--- src/rtl/bullcow_turn_ctrl.sv ---
// Two-player Bulls & Cows turn controller: secret entry, alternating guesses,
// external scoring handshake, round/match bookkeeping.
module bullcow_turn_ctrl #(
    parameter int unsigned ROUNDS_TO_WIN = 3,
    parameter int unsigned END_HOLD      = 4
) (
    input  logic        clock,
    input  logic        reset,
    input  logic        enter,
    input  logic [15:0] sw,
    output logic        chk_start,
    output logic [15:0] chk_secret,
    output logic [15:0] chk_guess,
    input  logic        chk_done,
    input  logic [2:0]  chk_bulls,
    input  logic [2:0]  chk_cows,
    output logic [2:0]  phase,
    output logic        player,
    output logic        err,
    output logic [2:0]  last_bulls,
    output logic [2:0]  last_cows,
    output logic [7:0]  guess_cnt,
    output logic [7:0]  points_p1,
    output logic [7:0]  points_p2
);

    typedef enum logic [2:0] {
        S1_SETUP   = 3'd0,
        S2_SETUP   = 3'd1,
        P1_GUESS   = 3'd2,
        P2_GUESS   = 3'd3,
        CHECK      = 3'd4,
        END_ROUND  = 3'd5,
        MATCH_OVER = 3'd6
    } state_t;

    localparam int unsigned HOLD_W = (END_HOLD > 1) ? $clog2(END_HOLD) : 1;

    state_t              state_q, state_d;
    logic                enter_q, press;
    logic                starter_q, guesser_q;
    logic [15:0]         secret1_q, secret2_q, guess_q;
    logic [2:0]          bulls_q, cows_q;
    logic [7:0]          gcnt_q, pts1_q, pts2_q, winner_pts;
    logic [HOLD_W-1:0]   hold_q;
    logic                hold_done;
    logic                err_q, chk_start_q;
    logic                store_s1, store_s2, take_guess, bad_entry;
    logic                score, win, round_clr, match_clr;

    function automatic logic entry_ok(input logic [15:0] v);
        logic       ok;
        logic [3:0] d [4];
        ok = 1'b1;
        for (int unsigned i = 0; i < 4; i++) begin
            d[i] = v[4*i +: 4];
            if (d[i] > 4'd9) ok = 1'b0;
        end
        for (int unsigned i = 0; i < 4; i++)
            for (int unsigned j = i + 1; j < 4; j++)
                if (d[i] == d[j]) ok = 1'b0;
        return ok;
    endfunction

    assign press      = enter & ~enter_q;
    assign hold_done  = (hold_q == HOLD_W'(END_HOLD - 1));
    assign winner_pts = guesser_q ? pts2_q : pts1_q;

    always_comb begin
        state_d    = state_q;
        store_s1   = 1'b0;
        store_s2   = 1'b0;
        take_guess = 1'b0;
        bad_entry  = 1'b0;
        score      = 1'b0;
        win        = 1'b0;
        round_clr  = 1'b0;
        match_clr  = 1'b0;
        case (state_q)
            S1_SETUP: if (press) begin
                if (entry_ok(sw)) begin
                    store_s1 = 1'b1;
                    state_d  = S2_SETUP;
                end else bad_entry = 1'b1;
            end
            S2_SETUP: if (press) begin
                if (entry_ok(sw)) begin
                    store_s2 = 1'b1;
                    state_d  = starter_q ? P2_GUESS : P1_GUESS;
                end else bad_entry = 1'b1;
            end
            P1_GUESS, P2_GUESS: if (press) begin
                if (entry_ok(sw)) begin
                    take_guess = 1'b1;
                    state_d    = CHECK;
                end else bad_entry = 1'b1;
            end
            CHECK: if (chk_done) begin
                score = 1'b1;
                if (chk_bulls == 3'd4) begin
                    win     = 1'b1;
                    state_d = END_ROUND;
                end else begin
                    state_d = guesser_q ? P1_GUESS : P2_GUESS;
                end
            end
            // winner_pts already includes the point awarded on entry
            END_ROUND: if (hold_done) begin
                if (winner_pts == 8'(ROUNDS_TO_WIN)) state_d = MATCH_OVER;
                else begin
                    state_d   = S1_SETUP;
                    round_clr = 1'b1;
                end
            end
            MATCH_OVER: if (press) begin
                match_clr = 1'b1;
                state_d   = S1_SETUP;
            end
            default: state_d = S1_SETUP;
        endcase
    end

    always_ff @(posedge clock) begin
        if (!reset) begin
            state_q     <= S1_SETUP;
            enter_q     <= 1'b0;
            starter_q   <= 1'b0;
            guesser_q   <= 1'b0;
            secret1_q   <= '0;
            secret2_q   <= '0;
            guess_q     <= '0;
            bulls_q     <= '0;
            cows_q      <= '0;
            gcnt_q      <= '0;
            pts1_q      <= '0;
            pts2_q      <= '0;
            hold_q      <= '0;
            err_q       <= 1'b0;
            chk_start_q <= 1'b0;
        end else begin
            state_q     <= state_d;
            enter_q     <= enter;
            err_q       <= bad_entry;
            chk_start_q <= take_guess;
            if (store_s1) secret1_q <= sw;
            if (store_s2) secret2_q <= sw;
            if (take_guess) begin
                guess_q   <= sw;
                guesser_q <= (state_q == P2_GUESS);
                if (gcnt_q != 8'hFF) gcnt_q <= gcnt_q + 8'd1;
            end
            if (score) begin
                bulls_q <= chk_bulls;
                cows_q  <= chk_cows;
            end
            if (win) begin
                if (guesser_q) begin
                    if (pts2_q != 8'hFF) pts2_q <= pts2_q + 8'd1;
                end else begin
                    if (pts1_q != 8'hFF) pts1_q <= pts1_q + 8'd1;
                end
            end
            if (state_q != END_ROUND) hold_q <= '0;
            else if (!hold_done)      hold_q <= hold_q + HOLD_W'(1);
            if (state_q == END_ROUND && hold_done) starter_q <= ~starter_q;
            if (round_clr || match_clr) begin
                secret1_q <= '0;
                secret2_q <= '0;
                gcnt_q    <= '0;
                bulls_q   <= '0;
                cows_q    <= '0;
            end
            if (match_clr) begin
                pts1_q    <= '0;
                pts2_q    <= '0;
                starter_q <= 1'b0;
                guesser_q <= 1'b0;
            end
        end
    end

    always_comb begin
        player = 1'b0;
        case (state_q)
            S1_SETUP:                      player = 1'b0;
            S2_SETUP:                      player = 1'b1;
            P1_GUESS:                      player = 1'b0;
            P2_GUESS:                      player = 1'b1;
            CHECK, END_ROUND, MATCH_OVER:  player = guesser_q;
            default:                       player = 1'b0;
        endcase
    end

    // P2 guesses against secret1, P1 against secret2; in CHECK the latched guesser selects
    assign chk_secret = (state_q == P2_GUESS) ? secret1_q :
                        (state_q == P1_GUESS) ? secret2_q :
                        (guesser_q ? secret1_q : secret2_q);
    assign chk_guess  = guess_q;
    assign chk_start  = chk_start_q;
    assign phase      = state_q;
    assign err        = err_q;
    assign last_bulls = bulls_q;
    assign last_cows  = cows_q;
    assign guess_cnt  = gcnt_q;
    assign points_p1  = pts1_q;
    assign points_p2  = pts2_q;

endmodule

--- config.mk ---
export PLATFORM = ihp-sg13g2
export DESIGN_NAME = bullcow_turn_ctrl
export DESIGN_NICKNAME = d
export VERILOG_FILES = /design/src/rtl/bullcow_turn_ctrl.sv
export SDC_FILE = /design/constraint.sdc
export NUM_CORES = 1
export LEC_CHECK = 0
export BUFFER_PORTS_ARGS = -buffer_cell sg13g2_buf_2
export CAP_MARGIN = 10
export CORE_MARGIN = 24
export CORE_UTILIZATION = 25
export DETAILED_ROUTE_END_ITERATION = 10
export GPL_TIMING_DRIVEN = 0
export PLACE_DENSITY = 0.48
export SLEW_MARGIN = 10
export SYNTH_ARGS = -nofsm -noshare
export SYNTH_HDL_FRONTEND = slang
export SYNTH_SLANG_ARGS = --single-unit
--- constraint.sdc ---
create_clock -name clock -period 1.4 [get_ports clock]
set_input_delay 0.14 -clock clock [delete_from_list [all_inputs] [get_ports clock]]
set_output_delay 0.14 -clock clock [all_outputs]
set_load 0.02 [all_outputs]
--- ihp-sg13g2_excerpts/config.mk ---
# Some lines of ihp-sg13g2/config.mk
# The design's config.mk overrides what is set with ?=.
export DONT_USE_CELLS += \
sg13g2_lgcp_1 \
sg13g2_sighold \
sg13g2_slgcp_1 \
sg13g2_dfrbp_2
export CORE_MARGIN ?= 17.5
export PLACE_DENSITY ?= 0.65
export MIN_ROUTING_LAYER    ?= Metal2
export MAX_ROUTING_LAYER    ?= Metal5
--- ihp-sg13g2_excerpts/tech.lef ---
# Some lines of ihp-sg13g2/lef/sg13g2_tech.lef
LAYER Metal1
  TYPE ROUTING ;
  DIRECTION HORIZONTAL ;
  PITCH 0.42 ;
  WIDTH 0.16 ;
END Metal1
LAYER Metal2
  TYPE ROUTING ;
  DIRECTION VERTICAL ;
  PITCH 0.48 ;
  WIDTH 0.20 ;
END Metal2
LAYER Metal3
  TYPE ROUTING ;
  DIRECTION HORIZONTAL ;
  PITCH 0.42 ;
  WIDTH 0.20 ;
END Metal3
LAYER Metal4
  TYPE ROUTING ;
  DIRECTION VERTICAL ;
  PITCH 0.48 ;
  WIDTH 0.20 ;
END Metal4
LAYER Metal5
  TYPE ROUTING ;
  DIRECTION HORIZONTAL ;
  PITCH 0.42 ;
  WIDTH 0.20 ;
END Metal5
# Some lines of ihp-sg13g2/lef/sg13g2_stdcell.lef
SITE CoreSite
  CLASS CORE ;
  SIZE 0.48 BY 3.78 ;
END CoreSite
--- ihp-sg13g2_excerpts/setRC.tcl ---
# Some lines of ihp-sg13g2/setRC.tcl
# kohm/um and pF/um, for estimates until the routed wires are extracted.
set_layer_rc -layer Metal2 -resistance 2.53519E-03 -capacitance 1.69121E-04
set_layer_rc -layer Metal3 -resistance 1.54329E-03 -capacitance 1.82832E-04
set_layer_rc -layer Metal4 -resistance 6.31424E-04 -capacitance 1.66454E-04
set_layer_rc -layer Metal5 -resistance 6.84051E-04 -capacitance 8.57431E-05
set_wire_rc -signal -resistance 2.07259E-03 -capacitance 1.73072E-04
set_wire_rc -clock -resistance 2.48603E-03 -capacitance 1.44812E-04
--- ihp-sg13g2_excerpts/cells.lib ---
/* An excerpt, not the whole library; the values are those that the flow read. It holds, for a
   selection of cell families, the type with the most total area after synthesis (run 1). Some cells
   of the worst setup path after layout (run 1) are included. Some of that path's arcs have their
   delay table, with only the index points near the path's slews and loads. The other tables are
   samples, cut to their first index points. Other cells, attributes and tables are omitted. */
/* ihp-sg13g2/lib/sg13g2_stdcell_typ_1p20V_25C.lib */
library (sg13g2_stdcell_typ_1p20V_25C) {
  delay_model : table_lookup;
  capacitive_load_unit (1,pf);
  leakage_power_unit : "1pW";
  time_unit : "1ns";
  voltage_unit : "1V";
  nom_temperature : 25;
  nom_voltage : 1.2;
  operating_conditions (sg13g2_stdcell_typ_1p20V_25C) {
    process : 1;
    temperature : 25;
    voltage : 1.2;
  }
  power_lut_template (POWER_7x7ds1) {
    variable_1 : input_transition_time;
    variable_2 : total_output_net_capacitance;
  }
  lu_table_template (TIMING_DELAY_7x7ds1) {
    variable_1 : input_net_transition;
    variable_2 : total_output_net_capacitance;
  }
  power_lut_template (passive_POWER_7x1ds1) {
    variable_1 : input_transition_time;
  }
  cell (sg13g2_and2_1) {
    area : 9.072;
    cell_leakage_power : 137.61;
    pin (X) {
      direction : "output";
      function : "(A*B)";
    }
    pin (A) {
      direction : "input";
      capacitance : 0.00254256;
    }
    pin (B) {
      direction : "input";
      capacitance : 0.00253612;
    }
  }
  cell (sg13g2_buf_8) {
    area : 23.5872;
    pin (X) {
      direction : "output";
      function : "A";
      timing () {
        related_pin : "A";
        timing_sense : positive_unate;
        timing_type : combinational;
        cell_rise (TIMING_DELAY_7x7ds1) {
          index_1 ("0.0186, 0.0966");
          index_2 ("0.001, 0.1872");
          values ( \
            "0.0558704, 0.128711", \
            "0.0936785, 0.167695" \
          );
        }
      }
    }
    pin (A) {
      direction : "input";
      capacitance : 0.00856578;
    }
  }
  cell (sg13g2_dfrbpq_1) {
    area : 48.9888;
    cell_leakage_power : 510.516;
    pin (Q) {
      direction : "output";
      function : "IQ";
    }
    pin (CLK) {
      direction : "input";
      capacitance : 0.00276968;
      internal_power () {
        rise_power (passive_POWER_7x1ds1) {
          index_1 ("0.0186, 0.0966");
          values ( \
            "0.0110468, 0.0106605" \
          );
        }
      }
    }
    pin (D) {
      direction : "input";
      capacitance : 0.00141962;
    }
    pin (RESET_B) {
      direction : "input";
      capacitance : 0.00508666;
    }
    ff (IQ,IQN) {
      clear : "RESET_B'";
      clocked_on : "CLK";
      next_state : "D";
    }
  }
  cell (sg13g2_dfrbpq_2) {
    area : 50.8032;
    pin (Q) {
      direction : "output";
      function : "IQ";
      timing () {
        related_pin : "CLK";
        timing_sense : non_unate;
        timing_type : rising_edge;
        cell_rise (TIMING_DELAY_7x7ds1) {
          index_1 ("0.0186, 0.0966");
          index_2 ("0.001, 0.0468");
          values ( \
            "0.167479, 0.239245", \
            "0.205028, 0.276785" \
          );
        }
      }
    }
    pin (CLK) {
      direction : "input";
      capacitance : 0.00277906;
    }
    pin (D) {
      direction : "input";
      capacitance : 0.00142328;
    }
    pin (RESET_B) {
      direction : "input";
      capacitance : 0.00513072;
    }
    ff (IQ,IQN) {
      clear : "RESET_B'";
      clocked_on : "CLK";
      next_state : "D";
    }
  }
  cell (sg13g2_inv_8) {
    area : 18.144;
    pin (Y) {
      direction : "output";
      function : "!(A)";
      timing () {
        related_pin : "A";
        timing_sense : negative_unate;
        timing_type : combinational;
        cell_fall (TIMING_DELAY_7x7ds1) {
          index_1 ("0.0186, 0.0966, 0.174");
          index_2 ("0.001, 0.1872");
          values ( \
            "0.0159371, 0.0723144", \
            "0.0310848, 0.117886", \
            "0.0387197, 0.151832" \
          );
        }
      }
    }
    pin (A) {
      direction : "input";
      capacitance : 0.0224507;
    }
  }
  cell (sg13g2_mux2_1) {
    area : 18.144;
    cell_leakage_power : 246.339;
    pin (X) {
      direction : "output";
      function : "(!S*A0)+(S*A1)";
      internal_power () {
        related_pin : "S";
        rise_power (POWER_7x7ds1) {
          index_1 ("0.0186, 0.0966, 0.174");
          index_2 ("0.001, 0.0234, 0.039");
          values ( \
            "0.00907677, 0.00945737, 0.00948487", \
            "0.00898543, 0.00934673, 0.00940513", \
            "0.00895423, 0.00924473, 0.00930633" \
          );
        }
      }
    }
    pin (A0) {
      direction : "input";
      capacitance : 0.00278055;
    }
    pin (A1) {
      direction : "input";
      capacitance : 0.00288461;
    }
    pin (S) {
      direction : "input";
      capacitance : 0.00505031;
    }
  }
  cell (sg13g2_o21ai_1) {
    area : 9.072;
    pin (Y) {
      direction : "output";
      function : "!((A1+A2)*B1)";
      timing () {
        related_pin : "A1";
        timing_sense : negative_unate;
        timing_type : combinational;
        cell_rise (TIMING_DELAY_7x7ds1) {
          index_1 ("0.0186, 0.0966, 0.174");
          index_2 ("0.001, 0.0234, 0.039");
          values ( \
            "0.0668415, 0.223627, 0.330984", \
            "0.0953483, 0.256032, 0.363672", \
            "0.113884, 0.283765, 0.391799" \
          );
        }
      }
    }
    pin (A1) {
      direction : "input";
      capacitance : 0.00337155;
    }
    pin (A2) {
      direction : "input";
      capacitance : 0.0033406;
    }
    pin (B1) {
      direction : "input";
      capacitance : 0.00320963;
    }
  }
  cell (sg13g2_xor2_1) {
    area : 14.5152;
    cell_leakage_power : 184.817;
    pin (X) {
      direction : "output";
      function : "(A^B)";
    }
    pin (A) {
      direction : "input";
      capacitance : 0.00574527;
    }
    pin (B) {
      direction : "input";
      capacitance : 0.00513561;
    }
  }
}
* Word-level counts from Yosys, hierarchy flattened
Cells that the tools add are included.
Operators by class: add/sub/neg operators 4, order comparisons 4, equal/unequal tests 28, muxes and demuxes 59, bitwise logic cells 5, reductions and logical operators 13
Operators with widths (count):
- $mux W16 | 3
- $mux W1 | 41
- $mux W3 | 11
- $add A8 B1 Y8 const B | 3
- $eq A4 B4 Y1 | 6
- $ne A8 B8 Y1 const B | 3
- $ne A2 B2 Y1 const B | 9
- $pmux W3 S6 | 1
- $gt A4 B4 Y1 const B | 4
- $eq A3 B3 Y1 const B | 4
- $reduce_or A2 Y1 | 5
- $reduce_and A9 Y1 | 1
- $eq A8 B2 Y1 const B | 1
- $mux W8 | 1
- $eq A3 B2 Y1 const B | 2
- $reduce_and A3 Y1 | 2
- $not A1 Y1 | 4
- $eq A3 B1 Y1 const B | 1
- $logic_not A3 Y1 | 1
- $ne A3 B3 Y1 const B | 1
- $pmux W1 S3 | 1
- $reduce_or A3 Y1 | 1
- $add A2 B1 Y2 const B | 1
- $eq A2 B2 Y1 const B | 1
- other kinds (5) | 5
Word-level totals: flip-flop bits (word level) 88, word-level logic and storage cells 128

* Depth between registers and ports, before layout
Gate-level depths: netlist (run 1).
word-level depth 17, gate-level depth with buffers 10

* Least setup slack after synthesis (run 1)
Ideal clock, no wire load.
kind register to register, start register state_q[2], in the netlist phase[2], end register pts1_q[4], in the netlist points_p1[4], setup time 0.122 ns, arrival 1.269 ns, setup slack 0.009 ns, stages on the path, launching flop included 9, path buffers 2, clock period less this slack 1.391 ns, cells stage by stage dfrbpq_1 > buf_8 > nor2b_2 > nand4_1 > buf_2 > nor4_1 > nand3_1 > xor2_1 > nor2_1
Between the ends: cells in the longest elaborated chain, start to end 3, elaborated cells on any way between the ends 6, those cells by class eq/ne: 2; mux: 2; reduce/logical: 2
RTL lines:
- start, declared | RTL line 39 | state_t state_q, state_d;
- start signal, assigned | RTL line 141 | state_q <= state_d;
- $eq A3 B3 Y1 | RTL line 79 | case (state_q)
- $mux W1 | RTL line 79
- $reduce_and A3 Y1 (no line) / $reduce_or A2 Y1 (equally long branches)
- end signal, assigned | RTL line 160 | if (pts1_q != 8'hFF) pts1_q <= pts1_q + 8'd1;
- end, declared | RTL line 44 | logic [7:0] gcnt_q, pts1_q, pts2_q, winner_pts;
Several ways; a longest one is shown, not always the timed one. A chain may end at the register's enable or synchronous reset.

* Final worst setup path (run 1)
start register state_q[0], in the netlist phase[0], end output chk_secret[14]
Between the ends: cells in the longest elaborated chain, start to end 3, elaborated cells on any way between the ends 4, those cells by class eq/ne: 2; mux: 2
RTL lines:
- $eq A3 B2 Y1 | RTL line 196 | (state_q == P1_GUESS) ? secret2_q :
- $mux W16 | RTL line 196
- $mux W16 (*) | RTL line 195 | assign chk_secret = (state_q == P2_GUESS) ? secret1_q :
- end, declared | RTL line 12 | output logic [15:0] chk_secret,
Mark *: on every way between the ends. The rest lies on a longest branch, timed or not.

* Cells and area after synthesis (run 1), for the excerpt's cell types
Cells by type:
- dfrbpq_1 | count 88, area of all instances 4311.0 µm²
- mux2_1 | count 58, area of all instances 1052.4 µm²
- xor2_1 | count 26, area of all instances 377.4 µm²
- and2_1 | count 38, area of all instances 344.7 µm²
- buf_8 | count 6, area of all instances 141.5 µm²
- o21ai_1 | count 10, area of all instances 90.7 µm²
- types not in the excerpt (26) | count 270, area of all instances 2511.1 µm²
- total | count 496, area of all instances 8828.8 µm²

* Cell delays on the worst setup path of the routed design (run 1)
Extracted parasitics: loads include the wires, and delays are computed at the effective capacitance, not at the whole load.
Launch: kind register to output, clock arrival at the launching flip-flop 0.3036 ns
Arc by arc:
- dfrbpq_2 | timing arc CLK->Q, transitions rise->rise, input wire delay 0.0000 ns, input slew 0.0284 ns, load capacitance 0.0140 pF, cell delay 0.1925 ns, output arrival 0.4962 ns
- buf_8 | timing arc A->X, transitions rise->rise, input wire delay 0.0002 ns, input slew 0.0418 ns, load capacitance 0.0216 pF, cell delay 0.0752 ns, output arrival 0.5715 ns
- buf_16 | timing arc A->X, transitions rise->rise, input wire delay 0.0002 ns, input slew 0.0249 ns, load capacitance 0.0277 pF, cell delay 0.0642 ns, output arrival 0.6359 ns
- inv_8 | timing arc A->Y, transitions rise->fall, input wire delay 0.0004 ns, input slew 0.0210 ns, load capacitance 0.0153 pF, cell delay 0.0208 ns, output arrival 0.6570 ns
- o21ai_1 | timing arc A1->Y, transitions fall->rise, input wire delay 0.0002 ns, input slew 0.0125 ns, load capacitance 0.0046 pF, cell delay 0.0894 ns, output arrival 0.7467 ns
- buf_4 | timing arc A->X, transitions rise->rise, input wire delay 0.0000 ns, input slew 0.0840 ns, load capacitance 0.0242 pF, cell delay 0.1248 ns, output arrival 0.8715 ns
- buf_8 | timing arc A->X, transitions rise->rise, input wire delay 0.0008 ns, input slew 0.0420 ns, load capacitance 0.0279 pF, cell delay 0.0777 ns, output arrival 0.9500 ns
- buf_16 | timing arc A->X, transitions rise->rise, input wire delay 0.0001 ns, input slew 0.0277 ns, load capacitance 0.0604 pF, cell delay 0.0717 ns, output arrival 1.0218 ns
- mux2_2 | timing arc S->X, transitions rise->fall, input wire delay 0.0001 ns, input slew 0.0284 ns, load capacitance 0.0149 pF, cell delay 0.1879 ns, output arrival 1.2098 ns
- buf_8 | timing arc A->X, transitions fall->fall, input wire delay 0.0003 ns, input slew 0.0527 ns, load capacitance 0.0222 pF, cell delay 0.0868 ns, output arrival 1.2968 ns
At the end point: arrival 1.2971 ns, data required time 1.2600 ns, setup slack -0.0371 ns

==> results of run 1 <==
layer usage:
metal	vias up	part of all wire [%]	wire, um	track usage [%]
Metal3	47	45	9826	8.580
Metal5	-	0	0	0
Metal4	0	1.7	377	0.1418
Metal1	2185	-	-	-
Metal2	1794	53	11710	12.82
power groups by stage:
stage	registers [uW]	clock network (uW)	logic, uW
6_report	3430	2560	349
5_1_grt	3430	2730	382
4_1_cts	3430	2620	325
3_5_place_dp	3460	0	252
3_3_place_gp	3460	0	239
2_1_floorplan	3460	0	170
flip-flops by register name, indices dropped and copies added, names as in the netlist, 3 cells and up:
register / count
phase: 3
last_cows: 3
points_p1: 8
secret2_q: 16
guess_cnt: 8
secret1_q: 16
chk_guess: 16
points_p2: 8
last_bulls: 3
kinds of logic after synthesis:
family          Yosys count  share of synthesized area (%)
mux                      58                          11.92
flops                    88                          48.83
buf+inv                  59                          7.090
other cells               1                        0.08220
compound gates           45                          4.767
xor+xnor                 36                          5.919
simple gates            209                          21.39
critical path, stage by stage (launching register included):
cell and delay (ps):
dfrbpq_2 190, buf_8 80, buf_16 60, inv_8 20
o21ai_1 90, buf_4 120, buf_8 80, buf_16 70
mux2_2 190, buf_8 90
metrics by stage:
step	worst slack, ps	instance area, um^2	instances	TNS, ps
6_report	-37.09	12580	768	-269.0
5_1_grt	-132.7	12580	768	-4652
4_1_cts	-102.4	12200	751	-2082
3_5_place_dp	-919.5	10300	679	-36050
3_3_place_gp	-246.5	10160	660	-14160
2_1_floorplan	8.630	9460	583	0
what timing repair did:
action                                  CTS  global route
hold buffers                              4             0
setup buffers                            46            28
gates resized for setup                 110            45
cloned                                    0             0
pin swaps                                16            18
endpoints found under the setup margin   84            85
hold endpoints to repair                  4             0
cell usage after synthesis (all sizes together), types with 8 or more instances:
| cell type | instances |
|---|---|
| dfrbpq | 88 |
| mux2 | 58 |
| nand2b | 21 |
| nor2b | 9 |
| nand4 | 8 |
| nor4 | 18 |
| a21oi | 31 |
| and2 | 38 |
| xnor2 | 10 |
| nand2 | 46 |
| o21ai | 10 |
| xor2 | 26 |
| nand3 | 13 |
| buf | 43 |
| inv | 16 |
| nor3 | 11 |
| nor2 | 38 |
worst min path at each step:
| stage | to | slack [ps] | cells past startpoint |
|---|---|---|---|
| 2_1_floorplan | enter_q | 230 | 1 |
| 3_3_place_gp | hold_q[0] | 290 | 1 |
| 3_5_place_dp | last_bulls[2] | 290 | 2 |
| 4_1_cts | last_bulls[0] | 9 | 3 |
| 5_1_grt | last_bulls[0] | 4 | 3 |
| 6_report | secret1_q[1] | 30 | 3 |
cell type report:
class | count | area (um^2) | area share (%)
plain buffers | 39 | 678.6 | 5.392
clock buffers | 17 | 749.3 | 5.954
clock inverters | 8 | 43.55 | 0.3460
inverters | 16 | 117.9 | 0.9371
multi-input cells | 348 | 4140 | 32.90
flip-flops and latches | 88 | 4331 | 34.41
tie cells | 88 | 638.7 | 5.075
repair buffers | 164 | 1885 | 14.98
placed cells by master (no fill, tap or decap), types with 26 or more instances in the layout:
cell type    n
buf_2      101
and2_1      38
nor2_1      32
dfrbpq_1    77
buf_16      28
nand2_1     42
buf_1       54
tiehi       88
mux2_1      56
xor2_1      26
==> flow_metrics.tcl, run 1 <==
set metrics [dict create \
    wl_um 21910 \
    ios 94 \
    hold_violations 0 \
    cts_tree "built" \
    relSlewSlack_pct 89.20 \
    drc_errors 0 \
    fin_crit_ps 1437 \
    tightest_slew_ps 270.9 \
    synth.avg_cell_area_um2 17.80 \
    synth_area_um2 8829 \
    finish.utilization_pct 36.20 \
    die_x_um 235.9 \
    taps 0 \
    synth_top_area_share_pct 48.83 \
    drv_fanout 1 \
    p_clk_share_pct 40.4 \
    fin_skew_ps 8.236 \
    dp_hpwl_um 16280 \
    clk_pin_slew_ps 30 \
    synthCells 496 \
    yosys.area.top_type "dfrbpq_1" \
    grt_pass1_wl_um 31980 \
    insertion_delay_ps 310 \
    status "finished with violations" \
    p_leak_uw 1.465 \
    p_total_uw 6340 \
    regToRegSetupSlack_ps 0 \
    power_frac_seq_pct 54.1 \
    max_freq_mhz 695.9 \
    reg2regPathDepth 10 \
    first_pass_iters 4 \
    slew_violations 0 \
    root_buffer "buf_8" \
    rsz0062_at_grt "yes" \
    synth_cell_type_count 32 \
    start_util_pct 25.40 \
    vias 4026 \
    worstSetupEndpoint "chk_secret[14]" \
    end_kind "output pin" \
    tritoncts.num_buffers 17 \
    maxCapViolCount 0 \
    fillers 2250 \
    clockBufferDepth 2 \
    drive_gt1_share_pct 29.82 \
    timing.rr.end "points_p2[2]" \
    crit_path_start "phase[0]" \
    regToRegStartpoint "phase[0]" \
    grt_max_degree 17 \
    place_congestion 0.4899 \
    first_global_vias 4293 \
    htree_num_levels 4 \
    pwr-share-comb_pct 5.5 \
    track_usage_pct 5.273 \
    drt_iter0_drc 174 \
    power.share.switching_pct 16.06 \
    hp-class "input pin to register" \
    antenna_found_initial 0 \
    crit_arrival_ps 1300 \
    synth-seq-area-share_pct 48.83 \
    avgViaCountPerCell 5.242 \
    critical_path_peak_fanout 8 \
    finalSetupViolCount 14 \
    nets 788 \
    ys_seq_elements 88 \
    antenna_cells 0 \
    synthTopCellsByArea "dfrbpq_1 (49%), mux2_1 (12%), xor2_1 (4.3%), and2_1 (3.9%), nand2_1 (3.8%)" \
    overflow 0 \
    required_ps 1260 \
    rows 49 \
    violations "fanout limit, setup timing" \
    cts.sinks 88 \
    portBuffers 77 \
    p_per_area_nw_per_um2 503.8 \
    holdWs_ps 34.96 \
    areaGrowthSynthToFinish_pct 42.54 \
    die_height_um 235.9 \
    p_int_uw 5320 \
    finalWorstSetupSlack_ps -37.09 \
    peakVddDrop_v 0.009983 \
    fin_crit_sh_pct 102.6 \
    dieArea_um2 55660 \
    wire_per_inst_um 28.53 \
    ys_warn_count 1 \
    ant_nets 0 \
    power.switching_uw 1018 \
    yosys_most_used_dff "dfrbpq_1" \
    core-area_um2 34760 \
    min_from "sw[1]" \
    start_kind "register" \
    critical_path_class "register to output pin" \
]
(Power assumes the default switching activity.)
==> run 2: changes to the inputs <==
--- a/config.mk
+++ b/config.mk
@@ -7,11 +7,13 @@
 export LEC_CHECK = 0
 export BUFFER_PORTS_ARGS = -buffer_cell sg13g2_buf_2
 export CAP_MARGIN = 10
+export CELL_PAD_IN_SITES_DETAIL_PLACEMENT = 0
+export CELL_PAD_IN_SITES_GLOBAL_PLACEMENT = 2
 export CORE_MARGIN = 24
 export CORE_UTILIZATION = 25
 export DETAILED_ROUTE_END_ITERATION = 10
 export GPL_TIMING_DRIVEN = 0
-export PLACE_DENSITY = 0.48
+export PLACE_DENSITY = 0.64
 export SLEW_MARGIN = 10
 export SYNTH_ARGS = -nofsm -noshare
 export SYNTH_HDL_FRONTEND = slang
==> flow_metrics.tcl, run 2 (synthesis gave the netlist of run 1 again) <==
set metrics [dict create \
    status "finished with violations" \
    violations "fanout limit, setup timing" \
    crit_path_cell_trace "inv_8 > nand2_2 > buf_2 > o21ai_1 > buf_4 > buf_8 > buf_16 > mux2_1 > buf_8" \
    antenna_cells 0 \
    vias 4097 \
    power_frac_seq_pct 53.7 \
    fin_crit_sh_pct 111.9 \
    taps 0 \
    p_total_uw 6385 \
    end_kind "output pin" \
    tightest_slew_ps 272.8 \
    fin_skew_ps 4.606 \
    overflow 0 \
    drv_fanout 1 \
    avgViaCountPerCell 5.186 \
    first_pass_iters 4 \
    cts.sinks 88 \
    fin_cells 790 \
    first_global_vias 4360 \
    rows 49 \
    p_leak_uw 1.449 \
    finish.utilization_pct 37.40 \
    drive_gt1_share_pct 29.87 \
    grt_max_degree 17 \
    slew_violations 0 \
    root_buffer "buf_8" \
    layout_commonest_cell "buf_2" \
    cp_common_cell "buf_8" \
    p_clk_share_pct 40.3 \
    holdWs_ps 32.83 \
    dp_hpwl_um 16480 \
    p_int_uw 5345 \
    maxCapViolCount 0 \
    drt_iter0_drc 170 \
    p_per_area_nw_per_um2 491.1 \
    required_ps 1260 \
    dieArea_um2 55660 \
    relSlewSlack_pct 89.12 \
    dp_cells 679 \
    nets 810 \
    clockBufferDepth 2 \
    antenna_found_initial 0 \
    finalWorstSetupSlack_ps -166.0 \
    power.switching_uw 1039 \
    htree_num_levels 4 \
    cpMaxStageDelayCell "dfrbpq_2" \
    peakVddDrop_v 0.05427 \
    areaGrowthSynthToFinish_pct 47.27 \
    rsz0062_at_grt "yes" \
    tritoncts.num_buffers 17 \
    critical_path_class "register to output pin" \
    die_x_um 235.9 \
    critPathTopFamily "buffers and inverters" \
    crit_arrival_ps 1430 \
    insertion_delay_ps 300 \
    clk_pin_slew_ps 30 \
    place_congestion 0.4807 \
    wl_um 22430 \
    drc_errors 0 \
    start_util_pct 25.40 \
    crit_buf_inv 6 \
    core-area_um2 34760 \
    wire_per_inst_um 28.40 \
    hold_violations 0 \
    critPathMaxStageDelay_ps 230 \
    finalSetupViolCount 50 \
    critical_path_peak_fanout 8 \
    track_usage_pct 5.413 \
    mostFrequentLayoutCells "buf_2 (92), tiehi (88), dfrbpq_1 (83), buf_1 (70), mux2_1 (55)" \
    hp-class "input pin to register" \
    grt_pass1_wl_um 32790 \
    power.share.switching_pct 16.27 \
    pwr-share-comb_pct 6.1 \
    max_freq_mhz 638.6 \
    die_height_um 235.9 \
    start_kind "register" \
    cts_tree "built" \
    ios 94 \
    ant_nets 0 \
    fin_crit_ps 1566 \
    portBuffers 77 \
]
-- run 2: changes by cell type in the layout (fill, tap and decap cells not counted), sizes merged --
cell	change
buf	+22
-- run 2: power by group through the flow --
stage / Combinational [uW] / Sequential [uW] / Clock (uW)
3_3_place_gp: 242 / 3460 / 0
2_1_floorplan: 170 / 3460 / 0
3_5_place_dp: 256 / 3460 / 0
4_1_cts: 324 / 3430 / 2640
5_1_grt: 420 / 3430 / 2750
6_report: 387 / 3430 / 2570
-- run 2: worst paths after layout --
check,start,end,slack [ps],cells after the start
setup / recovery,phase[2],chk_secret[11],-170,9
hold / removal,chk_bulls[2],last_bulls[2],30,3
setup reg to reg,guesser_q,phase[1],-90,13
hold reg to reg,secret1_q[15],secret1_q[15],300,2
-- run 2: layout make-up --
| cell class | count | area, um^2 |
|---|---|---|
| inverters | 16 | 141.5 |
| clock inverters | 8 | 43.55 |
| flip-flops and latches | 88 | 4320 |
| fillers | 2220 | 21760 |
| tie cells | 88 | 638.7 |
| repair buffers | 186 | 2223 |
| plain buffers | 39 | 709.4 |
| clock buffers | 17 | 749.3 |
| multi-input cells | 348 | 4177 |
-- run 2: per-stage QoR --
stage                     instance area (um^2)  worst slack (ps)  setup TNS [ps]
after floorplan                           9460             8.630               0
after global placement                   10160            -289.7          -15480
after detailed placement                 10300            -990.9          -43890
after CTS                                12220            -110.0           -1759
after global routing                     13000            -234.9           -9161
final                                    13000            -166.0           -2542
-- run 2: worst reg2reg max path, stage by stage (launching register included) --
cell      delay, ps
dfrbpq_2        210
nor4_2          170
nand4_1         160
buf_1           100
buf_1            60
buf_1            70
buf_1            60
buf_1            60
buf_1            60
buf_1            70
nand2_2          40
nand3_1         110
a21oi_1         100
mux2_1          100
-- run 2: metal layers --
metal   wire (um)  up-vias  global-route usage (%)
Metal1          -     2223                       -
Metal2      12050     1837                   13.12
Metal3      10160       37                   8.908
Metal4        220        0                 0.06300
Metal5          0        -                       0
-- run 2: repair_timing --
item | 4_1_cts | 5_1_grt
endpoints found under the setup margin | 87 | 80
gates resized for setup | 94 | 79
hold endpoints to repair | 3 | 1
setup buffers | 61 | 37
hold buffers | 3 | 1
pin swaps | 17 | 18
==> run 3: changes to the inputs <==
--- a/config.mk
+++ b/config.mk
@@ -5,15 +5,16 @@
 export SDC_FILE = /design/constraint.sdc
 export NUM_CORES = 1
 export LEC_CHECK = 0
+export ABC_AREA = 1
 export BUFFER_PORTS_ARGS = -buffer_cell sg13g2_buf_2
 export CAP_MARGIN = 10
 export CELL_PAD_IN_SITES_DETAIL_PLACEMENT = 0
 export CELL_PAD_IN_SITES_GLOBAL_PLACEMENT = 2
-export CORE_MARGIN = 24
+export CORE_MARGIN = 35
 export CORE_UTILIZATION = 25
 export DETAILED_ROUTE_END_ITERATION = 10
 export GPL_TIMING_DRIVEN = 0
-export PLACE_DENSITY = 0.64
+export PLACE_DENSITY = 0.67
 export SLEW_MARGIN = 10
 export SYNTH_ARGS = -nofsm -noshare
 export SYNTH_HDL_FRONTEND = slang
==> flow_metrics.tcl, run 3 <==
set metrics [dict create \
    fin_crit_sh_pct 101.5 \
    ant_nets 0 \
    fin_crit_ps 1421 \
    htree_num_levels 4 \
    drv_fanout 1 \
    setup_tns_ps -50.61 \
    die_x_um 257.8 \
    synth_common_cells "nor2_1 (121), dfrbpq_1 (88), nand2_1 (67), o21ai_1 (56), inv_1 (49)" \
    critical_path_peak_fanout 8 \
    areaGrowthSynthToFinish_pct 34.83 \
    synthTopCellsByArea "dfrbpq_1 (49%), nor2_1 (10%), o21ai_1 (5.8%), nand2_1 (5.5%), a21oi_1 (3.6%)" \
    reg2regPathDepth 10 \
    avgViaCountPerCell 5.220 \
    grt_max_degree 17 \
    first_global_vias 4500 \
    drt_iter0_drc 182 \
    place_area_um2 10250 \
    finalSetupViolCount 5 \
    drc_errors 0 \
    final_cell_area_um2 11880 \
    wire_per_inst_um 27.30 \
    core-area_um2 34050 \
    required_ps 1260 \
    cts.sinks 88 \
    maxCapViolCount 0 \
    synth_cell_type_count 30 \
    taps 0 \
    cpMaxStageDelayCell "dfrbpq_2" \
    grt_pass1_wl_um 32860 \
    antenna_found_initial 0 \
    synth-seq-area-share_pct 48.91 \
    hp-class "input pin to register" \
    root_buffer "buf_8" \
    place_congestion 0.5323 \
    mostFrequentLayoutCells "nor2_1 (112), tiehi (88), buf_2 (82), dfrbpq_1 (81), nand2_1 (61)" \
    dp_hpwl_um 17380 \
    portBuffers 77 \
    violations "fanout limit, setup timing" \
    status "finished with violations" \
    critical_path_class "register to output pin" \
    synth.avg_cell_area_um2 15.30 \
    hold_violations 0 \
    critPathMaxStageDelay_ps 190 \
    critPathTopFamily "buffers and inverters" \
    p_leak_uw 1.444 \
    insertion_delay_ps 300 \
    clk_pin_slew_ps 30 \
    crit_buf_inv 6 \
    first_pass_iters 4 \
    rows 48 \
    track_usage_pct 4.520 \
    synth_most_common_cell "nor2_1" \
    max_freq_mhz 703.6 \
    antenna_cells 0 \
    nets 839 \
    relSlewSlack_pct 87.30 \
    fin_skew_ps 9.130 \
    overflow 0 \
    finish.utilization_pct 34.90 \
    dieArea_um2 66450 \
    tritoncts.num_buffers 17 \
    yosys_most_used_dff "dfrbpq_1" \
    synth_area_um2 8814 \
    ys_warn_count 1 \
    clockBufferDepth 2 \
    start_kind "register" \
    p_per_area_nw_per_um2 571.3 \
    cp_common_cell "buf_8" \
    die_height_um 257.8 \
    ys_seq_elements 88 \
    crit_path_cell_trace "inv_4 > nor2_2 > buf_2 > o21ai_1 > buf_4 > buf_8 > buf_16 > mux2_1 > buf_8" \
    vias 4275 \
    hold_depth 3 \
    cts_tree "built" \
    worst-path-stages 9 \
    crit_arrival_ps 1280 \
    ios 94 \
    finalWorstSetupSlack_ps -21.27 \
    synth_top_area_share_pct 48.91 \
    layout_commonest_cell "nor2_1" \
    tightest_slew_ps 318.5 \
    drive_gt1_share_pct 24.79 \
    yosys.area.top_type "dfrbpq_1" \
    synthCells 576 \
    slew_violations 0 \
    rsz0062_at_grt "yes" \
    end_kind "output pin" \
    start_util_pct 25.88 \
    wl_um 22360 \
    peakVddDrop_v 0.01346 \
]
==> run 3: cell types whose count changed in the layout (fill, tap and decap cells not counted), moves of 17 or more <==
cell      change
a21oi_1      +24
a21oi_2      -20
and2_1       -38
buf_1        -34
inv_1        +31
mux2_1       -40
nand2_1      +22
nand2b_1     -17
nor2_1       +80
o21ai_1      +46
==> run 3: area by class of cell <==
cell class	instances	area, um^2
Fill cell	2283	22170
Sequential cell	88	4324
Multi-Input combinational cell	394	3716
Timing Repair Buffer	132	1457
Clock buffer	17	749.3
Tie cell	88	638.7
Buffer	37	600.6
Inverter	55	355.6
Clock inverter	8	43.55
==> run 3: timing repair <==
action | in CTS | in global routing
hold buffers | 1 | 3
endpoints found under the hold margin | 1 | 3
pin swaps | 10 | 13
gates resized for setup | 48 | 36
setup endpoints to repair | 81 | 73
cloned | 0 | 0
setup buffers | 21 | 16
==> run 3: kinds of logic (layout without fill, tap and decap cells) <==
family          after synthesis  count (layout)  synth area share [%]
simple gates                259             259                 23.63
compound gates               93              93                 9.654
buf+inv                      93             249                 10.15
flops                        88              88                 48.91
xor+xnor                     26              26                 4.282
mux                          16              16                 3.294
other cells                   1              88               0.08234
==> run 3: worst min-delay path: stages <==
cell	delay, ps
buf_2	60
nand2_1	30
a21oi_1	60
==> run 3: worst paths after layout <==
| kind | endpoint | startpoint | slack, ps |
|---|---|---|---|
| worst max-delay path | chk_secret[8] | phase[1] | -20 |
| worst min-delay path | last_cows[0] | chk_cows[0] | 20 |
| worst max register to register | chk_guess[14] | phase[1] | 20 |
| worst min register to register | hold_q[0] | hold_q[0] | 280 |
==> run 3: routing by layer <==
metal	vias to the layer above	share of wire [%]	routed length [um]	GRT usage, %
Metal2	1943	53	11780	10.52
Metal3	30	47	10490	7.813
Metal5	-	0	0	0
Metal1	2302	-	-	-
Metal4	0	0.39	87	0
==> run 3: power breakdown <==
group | switching [uW] | internal (uW)
clock network | 826 | 1730
logic | 398 | 294
registers | 34.3 | 3510
==> run 3: through the flow <==
stage                     instances  setup slack [ps]  total power, uW  hold slack [ps]
final                           819            -21.27             6789            23.16
after global routing            819            -124.9             7032          0.03117
after CTS                       801            -75.96             6810            4.570
after detailed placement        755            -686.2             4158            275.9
after global placement          740            -300.0             4149            273.7
after floorplan                 663             43.47             3967            219.4
